## src/rtl/ring_load_sequencer_if.sv

```systemverilog
// Upstream word handshake for the ring load sequencer.
// The master offers a word, and the slave accepts it when in_ready is high.
interface ring_load_sequencer_if #(
    parameter int WIDTH = 6
);
    logic             in_valid;
    logic [WIDTH-1:0] in_data;
    logic             in_ready;

    modport master (
        output in_valid,
        output in_data,
        input  in_ready
    );

    modport slave (
        input  in_valid,
        input  in_data,
        output in_ready
    );
endinterface

```

## src/rtl/ring_load_sequencer.sv

```systemverilog
// Serial feeder for a right-rotating ring register: accepts a word, then drives
// ld/in_bit LSB-first for WIDTH cycles and pulses done. Optional: RLS_ABORT_EN.
module ring_load_sequencer #(
    parameter int WIDTH = 6,
    parameter int CNT_W = 3
) (
    input  logic clk,
    input  logic rst,
`ifdef RLS_ABORT_EN
    input  logic abort_i,
`endif
    ring_load_sequencer_if.slave up_if,
    output logic ld_o,
    output logic in_bit_o,
    output logic busy_o,
    output logic done_o
);

    typedef enum logic [1:0] {
        IDLE  = 2'd0,
        SHIFT = 2'd1,
        DONE  = 2'd2
    } state_e;

    localparam logic [CNT_W-1:0] LAST = CNT_W'(WIDTH - 1);

    state_e             state_q;
    logic [WIDTH-1:0]   shreg_q;
    logic [CNT_W-1:0]   cnt_q;
    logic               ready_q;
    logic               ld_q;
    logic               bit_q;
    logic               busy_q;
    logic               done_q;

    // Outputs are registered alongside the next state so they never see in_*
    always_ff @(posedge clk or posedge rst) begin
        if (rst) begin
            state_q <= IDLE;
            shreg_q <= '0;
            cnt_q   <= '0;
            ready_q <= 1'b1;
            ld_q    <= 1'b0;
            bit_q   <= 1'b0;
            busy_q  <= 1'b0;
            done_q  <= 1'b0;
        end else begin
            ready_q <= 1'b0;
            ld_q    <= 1'b0;
            bit_q   <= 1'b0;
            busy_q  <= 1'b0;
            done_q  <= 1'b0;
            unique case (state_q)
                IDLE: begin
                    if (up_if.in_valid && ready_q) begin
                        state_q <= SHIFT;
                        shreg_q <= up_if.in_data;
                        cnt_q   <= '0;
                        ld_q    <= 1'b1;
                        bit_q   <= up_if.in_data[0];
                        busy_q  <= 1'b1;
                    end else begin
                        ready_q <= 1'b1;
                    end
                end
                SHIFT: begin
`ifdef RLS_ABORT_EN
                    if (abort_i) begin
                        state_q <= IDLE;
                        shreg_q <= '0;
                        cnt_q   <= '0;
                        ready_q <= 1'b1;
                    end else
`endif
                    if (cnt_q == LAST) begin
                        state_q <= DONE;
                        shreg_q <= shreg_q >> 1;
                        cnt_q   <= cnt_q + CNT_W'(1);
                        busy_q  <= 1'b1;
                        done_q  <= 1'b1;
                    end else begin
                        shreg_q <= shreg_q >> 1;
                        cnt_q   <= cnt_q + CNT_W'(1);
                        ld_q    <= 1'b1;
                        bit_q   <= shreg_q[1];
                        busy_q  <= 1'b1;
                    end
                end
                DONE: begin
                    state_q <= IDLE;
                    cnt_q   <= '0;
                    ready_q <= 1'b1;
                end
                default: begin
                    state_q <= IDLE;
                    shreg_q <= '0;
                    cnt_q   <= '0;
                    ready_q <= 1'b1;
                end
            endcase
        end
    end

    assign up_if.in_ready = ready_q;
    assign ld_o           = ld_q;
    assign in_bit_o       = bit_q;
    assign busy_o         = busy_q;
    assign done_o         = done_q;

endmodule
```

## src/flat_wrapper.sv

```systemverilog
// flat-port wrapper written by rule: the top's interface ports become plain ports
module ring_load_sequencer_flat 
#(
    parameter int WIDTH = 6,
    parameter int CNT_W = 3
)
  (clk, rst, ld_o, in_bit_o, busy_o, done_o, up_if_in_valid, up_if_in_data, up_if_in_ready);
  ring_load_sequencer_if #(.WIDTH(WIDTH)) up_if_i ();
  input  logic clk;
  input  logic rst;
  output logic ld_o;
  output logic in_bit_o;
  output logic busy_o;
  output logic done_o;
  input wire logic [$bits(up_if_i.in_valid)-1:0] up_if_in_valid;
  input wire logic [$bits(up_if_i.in_data)-1:0] up_if_in_data;
  output wire logic [$bits(up_if_i.in_ready)-1:0] up_if_in_ready;
  assign up_if_i.in_valid = up_if_in_valid;
  assign up_if_i.in_data = up_if_in_data;
  assign up_if_in_ready = up_if_i.in_ready;
  ring_load_sequencer #(.WIDTH(WIDTH), .CNT_W(CNT_W)) u_core (.clk(clk), .rst(rst), .up_if(up_if_i), .ld_o(ld_o), .in_bit_o(in_bit_o), .busy_o(busy_o), .done_o(done_o));
endmodule
```

## config.mk

```make
export PLATFORM = asap7
export DESIGN_NAME = ring_load_sequencer_flat
export DESIGN_NICKNAME = d
export VERILOG_FILES = /design/src/rtl/ring_load_sequencer_if.sv /design/src/rtl/ring_load_sequencer.sv /design/src/flat_wrapper.sv
export SDC_FILE = /design/constraint.sdc
export NUM_CORES = 1
export LEC_CHECK = 0
export BUFFER_PORTS_ARGS = -buffer_cell BUFx2_ASAP7_75t_R
export CORE_MARGIN = 2
export CORE_UTILIZATION = 50
export CORNER = BC
export DETAILED_ROUTE_END_ITERATION = 8
export PLACE_DENSITY = 0.76
export SLEW_MARGIN = 20
export SYNTH_ARGS = -nofsm -noshare
export SYNTH_HDL_FRONTEND = slang
export SYNTH_SLANG_ARGS = --single-unit
```

## constraint.sdc

```tcl
# times in ps, capacitances in fF
create_clock -name clk -period 180 [get_ports clk]
set_input_delay 9 -clock clk [delete_from_list [all_inputs] [get_ports clk]]
set_output_delay 9 -clock clk [all_outputs]
set_load 5 [all_outputs]
```

After elaboration in Yosys (flattened, before gate mapping) --
Cells that the tools add are included.
Operators by class: $add $sub $neg 1, equality and inequality tests 5, reduce and logical (&&, ||, !) cells 4, muxes and demuxes 18, bitwise operators 1
Operator list (count):
- $pmux W6 S3 | 1
- $pmux W1 S2 | 4
- $mux W1 | 7
- $mux W6 | 1
- $pmux W3 S2 | 1
- $mux W2 | 2
- $ne A2 B1 Y1 const B | 2
- $pmux W2 S2 | 1
- $reduce_and A2 Y1 | 2
- $add A3 B1 Y3 const B | 1
- $eq A3 B3 Y1 const B | 1
- $mux W3 | 1
- $eq A2 B1 Y1 const B | 1
- $eq A2 B2 Y1 const B | 1
- $logic_not A2 Y1 | 1
- $logic_and A1 B1 Y1 | 1
- $not A1 Y1 | 1
Storage, ports and cells: word-level logic and storage cells 37, bits of input ports 9, register bits 16

Logic depth before layout (Yosys ltp) --
Gate-level depths: netlist of the first run.
word-level depth 3, depth in mapped cells 4, mapped depth without buffers 3

Worst setup path after synthesis of the first run --
OpenSTA, ideal clock, no wires.
kind register to register, start point register u_core.ready_q (netlist: u_core.up_if.in_ready), end point register u_core.bit_q (netlist: u_core.in_bit_o), stages on the path, launching flop included 4, arrival 125.8 ps, setup time 14.9 ps, clock period less this slack 140.7 ps, required time 165.1 ps, setup slack 39.3 ps, buffers on the path 0, cells stage by stage DFFASRHQNx1 INVx2 AND4x2 AO32x1
Between the ends: word-level cells in the longest chain between the ends 3
RTL lines:
- start: declaration | line ring_load_sequencer.sv:30 | logic ready_q;
- start signal: assignment | line ring_load_sequencer.sv:42 | ready_q <= 1'b1;
- start signal: assignment | line ring_load_sequencer.sv:48 | ready_q <= 1'b0;
- start signal: assignment | line ring_load_sequencer.sv:63 | ready_q <= 1'b1;
- $logic_and A1 B1 Y1 | line ring_load_sequencer.sv:55 | if (up_if.in_valid && ready_q) begin
- $mux W1 | line ring_load_sequencer.sv:55
- $pmux W1 S2 | line ring_load_sequencer.sv:53 | unique case (state_q)
- end signal: assignment | line ring_load_sequencer.sv:60 | bit_q <= up_if.in_data[0];
- end signal: assignment | line ring_load_sequencer.sv:85 | bit_q <= shreg_q[1];
- end: declaration | line ring_load_sequencer.sv:32 | logic bit_q;
No other way between the ends. A chain may end at the register's enable or synchronous reset.

Worst setup path in the final report of the first run --
start point register u_core.ready_q (netlist: u_core.up_if.in_ready), end point output port up_if_in_ready
RTL lines:
- end: declaration | line flat_wrapper.sv:17 | output wire logic [$bits(up_if_i.in_ready)-1:0] up_if_in_ready;
No word-level cell between the ends.

==> results of run 1 <==
==> cell usage in the layout, fill, tap and decap left out <==
cell type,n
AND4x2,1
DFFASRHQNx1,15
BUFx12,1
TIEHIx1,15
BUFx3,3
AO21x1,3
NAND2x1,1
AND3x1,7
INVx1,16
INVx2,1
AO22x1,1
AND2x2,4
AND2x4,1
OA21x2,2
AND5x1,2
OAI21x1,1
AO32x1,5
BUFx2,21
OA31x2,2
AO211x2,2
OR3x1,3
OA211x2,3
==> per-layer routing <==
layer / vias to the layer above / track usage (%) / wire [um]
M1: 312 / - / -
M7: - / 0 / 0
M5: 0 / 1.563 / 10
M4: 14 / 1.650 / 22
M6: 0 / 0 / 0
M2: 417 / 6.977 / 70
M3: 53 / 6.235 / 93
==> layout make-up <==
class,count,area share (%)
Sequential cell,15,39.43
Multi-Input combinational cell,38,30.23
Timing Repair Buffer,21,10.92
Tap cell,32,6.471
Inverter,17,5.258
Tie cell,15,4.550
Clock buffer,4,3.134
==> what timing repair did <==
action,in CTS,in global routing
resized for setup,0,0
hold buffers,5,0
hold endpoints to repair,17,0
==> kinds of logic after synthesis <==
group | count (synthesis)
other cells | 1
compound gates | 19
simple gates | 19
buf+inv | 19
flops | 15
==> cells in the mapped netlist (all sizes together) <==
cell type and n:
DFFASRHQN 15, OR3 3, OAI21 1, INV 17, OA21 2, NAND2 1
AND4 1, AND5 2, TIEHI 1, AO21 3, AO22 1, OA211 3
AO211 2, OA31 2, AO32 5, AND3 7, AND2 5, BUF 2
==> worst max-delay path, cell delays in order (launching register included) <==
cell         delay, ps
DFFASRHQNx1         58
INVx2               19
BUFx2               23
==> power groups by stage <==
stage	Sequential [W]	Clock, W	Combinational (W)
after floorplan	0.000228	0	0.000255
after global placement	0.000231	0	0.000295
after detailed placement	0.000231	0	0.000296
after CTS	0.000228	0.000102	0.000299
after global routing	0.000232	0.000106	0.000310
final	0.000228	0.000100	0.000299
==> worst min-delay path by stage <==
| stage | start | end |
|---|---|---|
| 4_1_cts | up_if_in_valid | u_core.up_if.in_ready$_DFF_PP1_ |
| 6_report | up_if_in_valid | u_core.up_if.in_ready$_DFF_PP1_ |
| 3_3_place_gp | up_if_in_data[0] | u_core.in_bit_o$_DFF_PP0_ |
| 3_5_place_dp | up_if_in_data[5] | u_core.shreg_q[5]$_DFFE_PP0P_ |
| 5_1_grt | up_if_in_valid | u_core.up_if.in_ready$_DFF_PP1_ |
| 2_1_floorplan | up_if_in_data[5] | u_core.shreg_q[5]$_DFFE_PP0P_ |
==> state kept, by name, indices dropped and copies added, names as in the netlist <==
register,count
u_core.shreg_q,5
u_core.cnt_q,3
u_core.state_q,2
u_core.busy_o,1
u_core.done_o,1
u_core.in_bit_o,1
u_core.ld_o,1
u_core.up_if.in_ready,1
==> stage by stage <==
step	total power, W	worst slack [ps]	hold slack, ps	util [%]
floorplan	0.0004835	39.31	10.95	-
global placement	0.0005252	45.27	23.00	67.81
detailed placement	0.0005273	42.95	23.18	67.81
CTS	0.0006285	38.61	0.4934	71.88
global route	0.0006482	32.87	0.7573	71.88
finish	0.0006272	38.49	1.951	71.88
==> summary.md, run 1 <==
| Metric | Value |
|---|---|
| Status | `complete, no violations` |
| Crit Path Class | `register to primary output` |
| Initial DRC count | `13` |
| Largest family of logic cells by synthesized area | `compound AO/OA/AOI/OAI gates` |
| Die ar. | `75.76 um^2` |
| Sw frac | `37.22%` |
| CP arrival | `133 ps` |
| Gate Count Post-Synth | `73` |
| Num ports | `14` |
| Layout cell share with drive strength beyond 1 | `37.27%` |
| Lkg Pwr | `6.234 nW` |
| R2R depth | `3` |
| First drt pass iteration count | `2` |
| FF-to-FF Start | `u_core.up_if.in_ready$_DFF_PP1_` |
| Synth cell types | `21` |
| Clk_skew | `2.678 ps` |
| Seq/Total Area, Yosys | `51.38%` |
| Worst-skew pair later-pin latency | `32 ps` |
| Gr ovfl total | `0` |
| Yosys top cell by area | `DFFASRHQNx1` |
| Post-DP Area | `13.60 um^2` |
| Antenna cell count | `0` |
| R2r setup slk | `39 ps` |
| Num CTS Buffers | `3` |
| CP startpoint | `u_core.up_if.in_ready$_DFF_PP1_` |
| Core area | `20.06 um^2` |
| Vias per Instance | `5.606` |
| Post-Route WL | `197 um` |
| CP required | `171 ps` |
| Worst Hold Depth | `3` |
| Die H | `8.704 um` |
| Crit path to | `up_if_in_ready` |
| Cell Int Power | `0.0003937 W` |
| Max-slew headroom | `84.27%` |
| Logic pwr share | `47.6%` |
| Share of the synthesized area in the top cell type | `51.38%` |
| GR Util All Layers | `3.353%` |
| Register Area | `5.686 um^2` |
| IO buf count | `13` |
| Root buf cell | `BUFx2` |
| Nets | `120` |
| Fin Setup TNS | `0 ps` |
| P&R area growth vs syn | `30.31%` |
| Final worst path period share | `78.62%` |
| DRC viols | `0` |
| VDD IR max | `0.01247 V` |
| Max Freq | `7.066 GHz` |
| Post-synthesis simple-gate area fraction | `16.34%` |
| Largest net degree at the start of global routing | `16` |
| Adder-cell area share of the yosys netlist | `0%` |
| Vias | `796` |
| Min Tclk post-route | `141.5 ps` |
| Cell area after layout | `14.42 um^2` |
| Number of global-route vias before repair | `712` |
| Slew of the pin with the lowest slew margin | `50.34 ps` |
| DR WL/cell | `1.387 um` |
| CTS tree | `done` |
| CTS sink count | `15` |
| Reg2Reg Capture Point | `u_core.in_bit_o$_DFF_PP0_` |
| Synth warn | `1` |
| Clock network power share | `16.0%` |
| Max-cap check violation count | `0` |
| Unrepaired setup endpoints after global routing | `false` |
| GPL Wtd Cong | `0.5048` |
| Fin. max-slew vios | `0` |
| Worst-path clk slew | `19 ps` |
| H-tree depth | `1` |
| Synthesized cell area | `11.07 um^2` |
| Hold crit path type | `primary input to register` |
| Post-DP HPWL | `155.8 um` |
| Worst-path fanout max | `7` |
| #FFs+latches synth | `15` |
| Synth area leaders | `DFFASRHQNx1 (51%), INVx1 (6.3%), AND3x1 (5.5%), AO32x1 (5.3%), AO211x2 (4.2%)` |
| Fill count | `95` |
| Switching power | `0.0002335 W` |
| Fin. Hold Viols | `0` |
| Post-route antenna net violation count | `0` |
| First-pass GRT wire length | `323 um` |
| Startpoint types | `register` |
| PD cells | `43,500 nW/um^2` |
| Worst setup EP type | `primary output` |
| Xor and xnor area share after synthesis | `0%` |
| Initial core utilization | `55.16%` |
| Postcts setup bufs | `0` |
| Cell Count, Final, Fillers Out | `142` |
| # rows | `16` |
| Placed cell count | `133` |
| Setup-failing EPs final | `0` |
| Synthesized area per cell | `0.1516 um^2` |
| Die width | `8.704 um` |
| Flop pwr share | `36.3%` |
| Area of the multi-input gates | `4.359 um^2` |
| CTS Buffer Depth | `2` |
| Compound-Gate Fraction of Synth Area | `23.06%` |
(Power assumes the default switching activity.)
==> run 2: changes to the inputs <==
CORE_UTILIZATION = 49   (was 50)
PLACE_DENSITY = 0.78   (was 0.76)
clock period = 125 ps   (was 180 ps; I/O delays follow)
==> run 2 against run 1 <==
  * The run now ends with negative setup slack unresolved
  * Critical path depth rose by 2
  * Clock power about the same
  * Routed wire length rose by 14%
  * Critical endpoint is now u_core.shreg_q[2]$_DFFE_PP0P_
  * Final area increased by 6.0%
  * Clock skew shrank 0.21 ps
  * Total power is 51% higher
  * Register-to-register slack worse by 45 ps
  * Flip-flop and latch count stayed put
  * Largest cell class unchanged
  * Sequential share of layout area shrank 2.2 points
  * Final cell count grew 5.6%
==> summary.md, run 2 (synthesized netlist as in run 1, its figures left out) <==
| Metric | Value |
|---|---|
| Crit path to | `u_core.shreg_q[2]$_DFFE_PP0P_` |
| Failing checks | `negative setup slack` |
| R2R depth | `4 (+1)` |
| Post-Route WL | `224 um (+14%)` |
| Initial core utilization | `51.32% (-3.8 points)` |
| H-tree depth | `1 (unchanged)` |
| Commonest non-fill, non-tap cell in the layout | `BUFx2` |
| Nets | `126 (+5.0%)` |
| Unrepaired setup endpoints after global routing | `true` |
| CP arrival | `160 ps (+27 ps)` |
| Reg2Reg Capture Point | `u_core.shreg_q[2]$_DFFE_PP0P_` |
| CP startpoint | `u_core.state_q[0]$_DFFE_PP0P_` |
| Max reg flops | `5 (unchanged)` |
| FF-to-FF Start | `u_core.state_q[0]$_DFFE_PP0P_` |
| Worst-skew pair later-pin latency | `32 ps (about the same)` |
| Initial DRC count | `16 (+3)` |
| Layout cell share with drive strength beyond 1 | `43.97% (+6.7 points)` |
| Largest Register | `u_core.shreg_q` |
| Root buf cell | `BUFx2` |
| Largest regs | `u_core.shreg_q x5, u_core.cnt_q x3, u_core.state_q x2` |
| CTS Buffer Depth | `2 (unchanged)` |
| GR Util All Layers | `3.726% (+0.37 points)` |
| Startpoint types | `register` |
| Clk_skew | `2.468 ps (-0.2099 ps)` |
| Commonest cells after routing, fill and taps aside | `BUFx2 (23), DFFASRHQNx1 (15), TIEHIx1 (15)` |
| First drt pass iteration count | `4 (+2)` |
| CTS tree | `done` |
| Cell area after layout | `15.28 um^2 (+6.0%)` |
| DRC viols | `0 (unchanged)` |
| Gr ovfl total | `0 (unchanged)` |
| Vias | `839 (+5.4%)` |
| Num ports | `14 (unchanged)` |
| Fin. Hold Viols | `0 (unchanged)` |
| Setup ws final | `-5.802 ps (-44.29 ps)` |
| Number of global-route vias before repair | `819 (+15%)` |
| Post-route antenna net violation count | `0 (unchanged)` |
| Die H | `8.752 um (+0.55%)` |
| Hold_ws | `0.8659 ps (-1.085 ps)` |
| Crit Path Class | `register to register` |
| Setup-failing EPs final | `10 (+10)` |
| Largest net degree at the start of global routing | `16 (unchanged)` |
| Fill count | `92 (-3.2%)` |
| VDD IR max | `0.02226 V (+78%)` |
| IO buf count | `13 (unchanged)` |
| Worst-path fanout max | `6 (-1)` |
| Post-DP Area | `14.08 um^2 (+3.5%)` |
| DR WL/cell | `1.493 um (+7.6%)` |
| P&R area growth vs syn | `38.08%` |
| Hold crit path type | `primary input to register` |
| Max Freq | `7.645 GHz` |
| Fin. max-slew vios | `0 (unchanged)` |
| Post-DP HPWL | `172.8 um (+11%)` |
| Slew of the pin with the lowest slew margin | `93.23 ps (+42.89 ps)` |
| PD cells | `62,100 nW/um^2 (+43%)` |
| Max-cap check violation count | `0 (unchanged)` |
| CTS sink count | `15 (unchanged)` |
| Area of the multi-input gates | `4.491 um^2 (+3.0%)` |
| Worst setup EP type | `register` |
| Antenna cell count | `0 (unchanged)` |
| Min Tclk post-route | `130.8 ps` |
| Vias per Instance | `5.593 (-0.22%)` |
| Lkg Pwr | `7.168 nW (+15%)` |
| GPL Wtd Cong | `0.4939 (-2.2%)` |
| Status | `complete, but fails checks` |
| # rows | `17 (+1)` |
| R2r setup slk | `-6 ps (-45 ps)` |
| Die width | `8.752 um (+0.55%)` |
| Core area | `21.56 um^2 (+7.5%)` |
| Register Area | `5.686 um^2 (unchanged)` |
| First-pass GRT wire length | `364 um (+13%)` |
| Die ar. | `76.60 um^2 (+1.1%)` |
| Num CTS Buffers | `3 (unchanged)` |
| CP required | `154 ps (-17 ps)` |
| Max-slew headroom | `70.87% (-13 points)` |
| Final worst path period share | `104.6%` |
| Worst-path clk slew | `19 ps (about the same)` |
==> run 2: worst max-delay path, stage by stage (launching register included) <==
cell and delay, ps:
DFFASRHQNx1 49, BUFx6f 20, AND2x2 16, AO32x1 22, AO32x1 22
==> run 2: where the power goes <==
part	switching [W]	total (W)	internal (W)
clock network	0.0000559	0.0000986	0.0000426
logic	0.000257	0.000529	0.000272
registers	0.0000504	0.000321	0.000271
total	0.000364	0.000949	0.000585
==> run 2: area by class of cell <==
class | instances | area share (%)
flip-flops and latches | 15 | 37.21
multi-input cells | 38 | 29.39
repair buffers | 27 | 15.17
well taps | 34 | 6.489
inverters | 17 | 5.534
tie cells | 15 | 4.294
clock buffers | 4 | 1.908
==> run 2: routing by layer <==
metal	global-route usage (%)	wire length [um]
M6	0	0
M7	0	0
M3	8.120	116
M5	1.766	11
M4	1.321	21
M2	6.858	74
==> run 2: worst min path at each step <==
stage	from	end	slack, ps	cells after the start
floorplan	up_if_in_data[0]	u_core.in_bit_o$_DFF_PP0_	8	1
global placement	up_if_in_data[5]	u_core.shreg_q[5]$_DFFE_PP0P_	20	2
detailed placement	up_if_in_data[0]	u_core.in_bit_o$_DFF_PP0_	20	2
CTS	up_if_in_data[3]	u_core.shreg_q[3]$_DFFE_PP0P_	0.8	3
global route	up_if_in_data[3]	u_core.shreg_q[3]$_DFFE_PP0P_	0.1	3
finish	up_if_in_data[3]	u_core.shreg_q[3]$_DFFE_PP0P_	0.9	3
==> run 2: repair_timing <==
action	4_1_cts	5_1_grt
gates resized for setup	6	4
pin swaps	5	6
endpoints found under the setup margin	12	14
hold buffers	7	0
setup buffers	1	0
hold endpoints to repair	18	0
cloned	1	0
==> run 2: metrics by stage <==
stage                     TNS [ps]  util, %   power, W  std cells  worst slack [ps]
after floorplan             -75.31        -  0.0007064         87            -14.41
after global placement      -13.60    65.31  0.0007895        137            -3.541
after detailed placement    -37.17    65.31  0.0007997        137            -6.442
after CTS                   -30.14    70.45  0.0009375        150            -4.735
after global routing        -60.49    70.86  0.0009777        150            -7.489
final                       -35.27    70.86  0.0009489        150            -5.802
==> run 3: changes to the inputs <==
PLACE_DENSITY = 0.75   (was 0.78)
==> run 3 against run 2 <==
  * The flow still finishes with violations (negative setup slack)
  * Count of clock-buffer cells in the layout unchanged
  * Register-to-register slack worse by 3 ps
  * Routed wire length down 9.8%
  * Critical path depth is the same
  * Clock power about the same
  * Setup slack worse by 3.4 ps
  * Total power down 0.96%
  * Maximum frequency decreased by 2.5%
  * Via count is 3.0% lower
  * Final cell count rose by 0.67%
  * Sequential share of layout area is 0.11 points lower
==> summary.md, run 3 (synthesized netlist as in run 1, its figures left out) <==
| Metric | Value |
|---|---|
| Status | `complete, but fails checks` |
| Failing checks | `negative setup slack` |
| Vias per Instance | `5.391 (-3.6%)` |
| Post-Route WL | `202 um (-9.8%)` |
| CP max-delay cell | `DFFASRHQNx1` |
| IO buf count | `13 (unchanged)` |
| Worst-path clk slew | `20 ps (about the same)` |
| DR WL/cell | `1.338 um (-10%)` |
| P&R area growth vs syn | `38.47%` |
| Placed cell count | `137 (unchanged)` |
| Post-DP Area | `14.08 um^2 (unchanged)` |
| Unrepaired setup endpoints after global routing | `true` |
| Cell area after layout | `15.32 um^2 (+0.29%)` |
| Worst Hold Depth | `3 (unchanged)` |
| Startpoint types | `register` |
| Commonest cells after routing, fill and taps aside | `BUFx2 (24), INVx1 (15), DFFASRHQNx1 (15), TIEHIx1 (15), AND3x1 (6)` |
| H-tree depth | `1 (unchanged)` |
| Worst setup EP type | `register` |
| CTS tree | `done` |
| CP required | `143 ps (-11 ps)` |
| Reg2Reg Capture Point | `u_core.cnt_q[1]$_DFFE_PP0P_` |
| Setup ws final | `-9.169 ps (-3.367 ps)` |
| Worst path max stage delay | `49 ps (about the same)` |
| Num ports | `14 (unchanged)` |
| Antenna cell count | `0 (unchanged)` |
| Min Tclk post-route | `134.2 ps (+3.367 ps)` |
| Gr ovfl total | `0 (unchanged)` |
| Max-cap check violation count | `0 (unchanged)` |
| Max-slew headroom | `72.06% (+1.2 points)` |
| Lkg Pwr | `7.234 nW (+0.92%)` |
| Slew of the pin with the lowest slew margin | `89.40 ps (-3.827 ps)` |
| Max Freq | `7.453 GHz (-2.5%)` |
| Worst-path fanout max | `4 (-2)` |
| Fill count | `94 (+2.2%)` |
| CTS Buffer Depth | `2 (unchanged)` |
| Crit Path Class | `register to register` |
| PD cells | `61,330 nW/um^2 (-1.2%)` |
| Hold path startpoint | `up_if_in_data[3]` |
| Die width | `8.752 um (unchanged)` |
| Post-DP HPWL | `153.1 um (-11%)` |
| Post-route antenna net violation count | `0 (unchanged)` |
| Initial DRC count | `39 (+23)` |
| Core area | `21.56 um^2 (unchanged)` |
| Final worst path period share | `107.3% (+2.7 points)` |
| Num CTS Buffers | `3 (unchanged)` |
| Setup-failing EPs final | `12 (+2)` |
| Clk_skew | `2.665 ps (+0.1966 ps)` |
| GPL Wtd Cong | `0.4834 (-2.1%)` |
| Commonest non-fill, non-tap cell in the layout | `BUFx2` |
| GR Util All Layers | `3.425% (-0.30 points)` |
| CP arrival | `152 ps (-7 ps)` |
| Fin. max-slew vios | `0 (unchanged)` |
| Largest regs | `u_core.shreg_q x5, u_core.cnt_q x3, u_core.state_q x2` |
| Hold crit path type | `primary input to register` |
| Die H | `8.752 um (unchanged)` |
| Nets | `127 (+0.79%)` |
| Layout cell share with drive strength beyond 1 | `42.74% (-1.2 points)` |
| First drt pass iteration count | `2 (-2)` |
| DRC viols | `0 (unchanged)` |
| Number of global-route vias before repair | `762 (-7.0%)` |
| Worst-skew pair later-pin latency | `32 ps (about the same)` |
| Die ar. | `76.60 um^2 (unchanged)` |
| Hold Path End | `u_core.shreg_q[3]$_DFFE_PP0P_` |
| Initial core utilization | `51.32% (unchanged)` |
| Cell Count, Final, Fillers Out | `151 (+0.67%)` |
| # rows | `17 (unchanged)` |
| Largest Register | `u_core.shreg_q` |
| VDD IR max | `0.02013 V (-9.6%)` |
| Tot Pwr | `0.0009398 W (-0.96%)` |
| CTS sink count | `15 (unchanged)` |
| Largest net degree at the start of global routing | `16 (unchanged)` |
| Fin. Hold Viols | `0 (unchanged)` |
| R2R depth | `4 (unchanged)` |
| Max reg flops | `5 (unchanged)` |
| Root buf cell | `BUFx2` |
| Vias | `814 (-3.0%)` |
| FF-to-FF Start | `u_core.state_q[0]$_DFFE_PP0P_` |
| R2r setup slk | `-9 ps (-3 ps)` |
| Cell chain of the critical path | `BUFx6f -> BUFx6f -> OA211x2 -> OA31x2` |
| First-pass GRT wire length | `349 um (-4.1%)` |
| Most Frequent Cell on Critical Path | `BUFx6f` |
-- run 3: routing by layer --
metal	track usage (%)	part of all wire (%)	routed length (um)
M7	0	0	0
M6	0	0	0
M5	1.177	2.5	5
M4	1.426	10	21
M3	6.360	50	100
M2	7.781	37	75
-- run 3: layout make-up --
type	instances	area [um^2]	area share [%]
Timing Repair Buffer	28	2.391	15.60
Clock buffer	4	0.2916	1.903
Sequential cell	15	5.686	37.11
Multi-Input combinational cell	38	4.476	29.21
Inverter	17	0.8311	5.423
Tap cell	34	0.9914	6.470
Tie cell	15	0.6561	4.282
-- run 3: timing repair --
item                                    CTS  global route
setup buffers                             2             0
endpoints found under the hold margin    18             0
pin swaps                                 4             3
cloned                                    1             0
endpoints found under the setup margin   15            15
hold buffers                              7             0
resized for setup                         4             3
-- run 3: per-stage QoR --
stage | hold slack, ps | TNS, ps | utilization (%) | worst slack [ps]
2_1_floorplan | 7.891 | -75.31 | - | -14.41
3_3_place_gp | 19.63 | -33.70 | 65.31 | -7.314
3_5_place_dp | 19.91 | -33.10 | 65.31 | -6.756
4_1_cts | 0.5441 | -44.05 | 70.72 | -6.871
5_1_grt | 0.1193 | -86.63 | 71.06 | -9.767
6_report | 1.028 | -62.82 | 71.06 | -9.169
-- run 3: where the power goes --
part	switching, W	leakage (nW)	internal, W
logic	0.000249	5.41	0.000270
registers	0.0000519	1.65	0.000271
clock network	0.0000557	0.174	0.0000426
total	0.000356	7.23	0.000583
-- run 3: worst max-delay path by stage --
stage | startpoint | endpoint | slack, ps | cells after the start
4_1_cts | u_core.state_q[0]$_DFFE_PP0P_ | u_core.cnt_q[1]$_DFFE_PP0P_ | -7 | 4
5_1_grt | u_core.state_q[0]$_DFFE_PP0P_ | u_core.state_q[1]$_DFFE_PP0P_ | -10 | 4
3_3_place_gp | u_core.state_q[0]$_DFFE_PP0P_ | u_core.state_q[1]$_DFFE_PP0P_ | -7 | 4
2_1_floorplan | u_core.up_if.in_ready$_DFF_PP1_ | u_core.in_bit_o$_DFF_PP0_ | -14 | 3
3_5_place_dp | u_core.state_q[0]$_DFFE_PP0P_ | u_core.state_q[1]$_DFFE_PP0P_ | -7 | 4
6_report | u_core.state_q[0]$_DFFE_PP0P_ | u_core.cnt_q[1]$_DFFE_PP0P_ | -9 | 4
-- run 3: worst max-delay path: cells and delay by family (launching register included) --
kind	cells	cell delay, ps
flops	1	49
buf+inv	2	31
compound gates	2	40
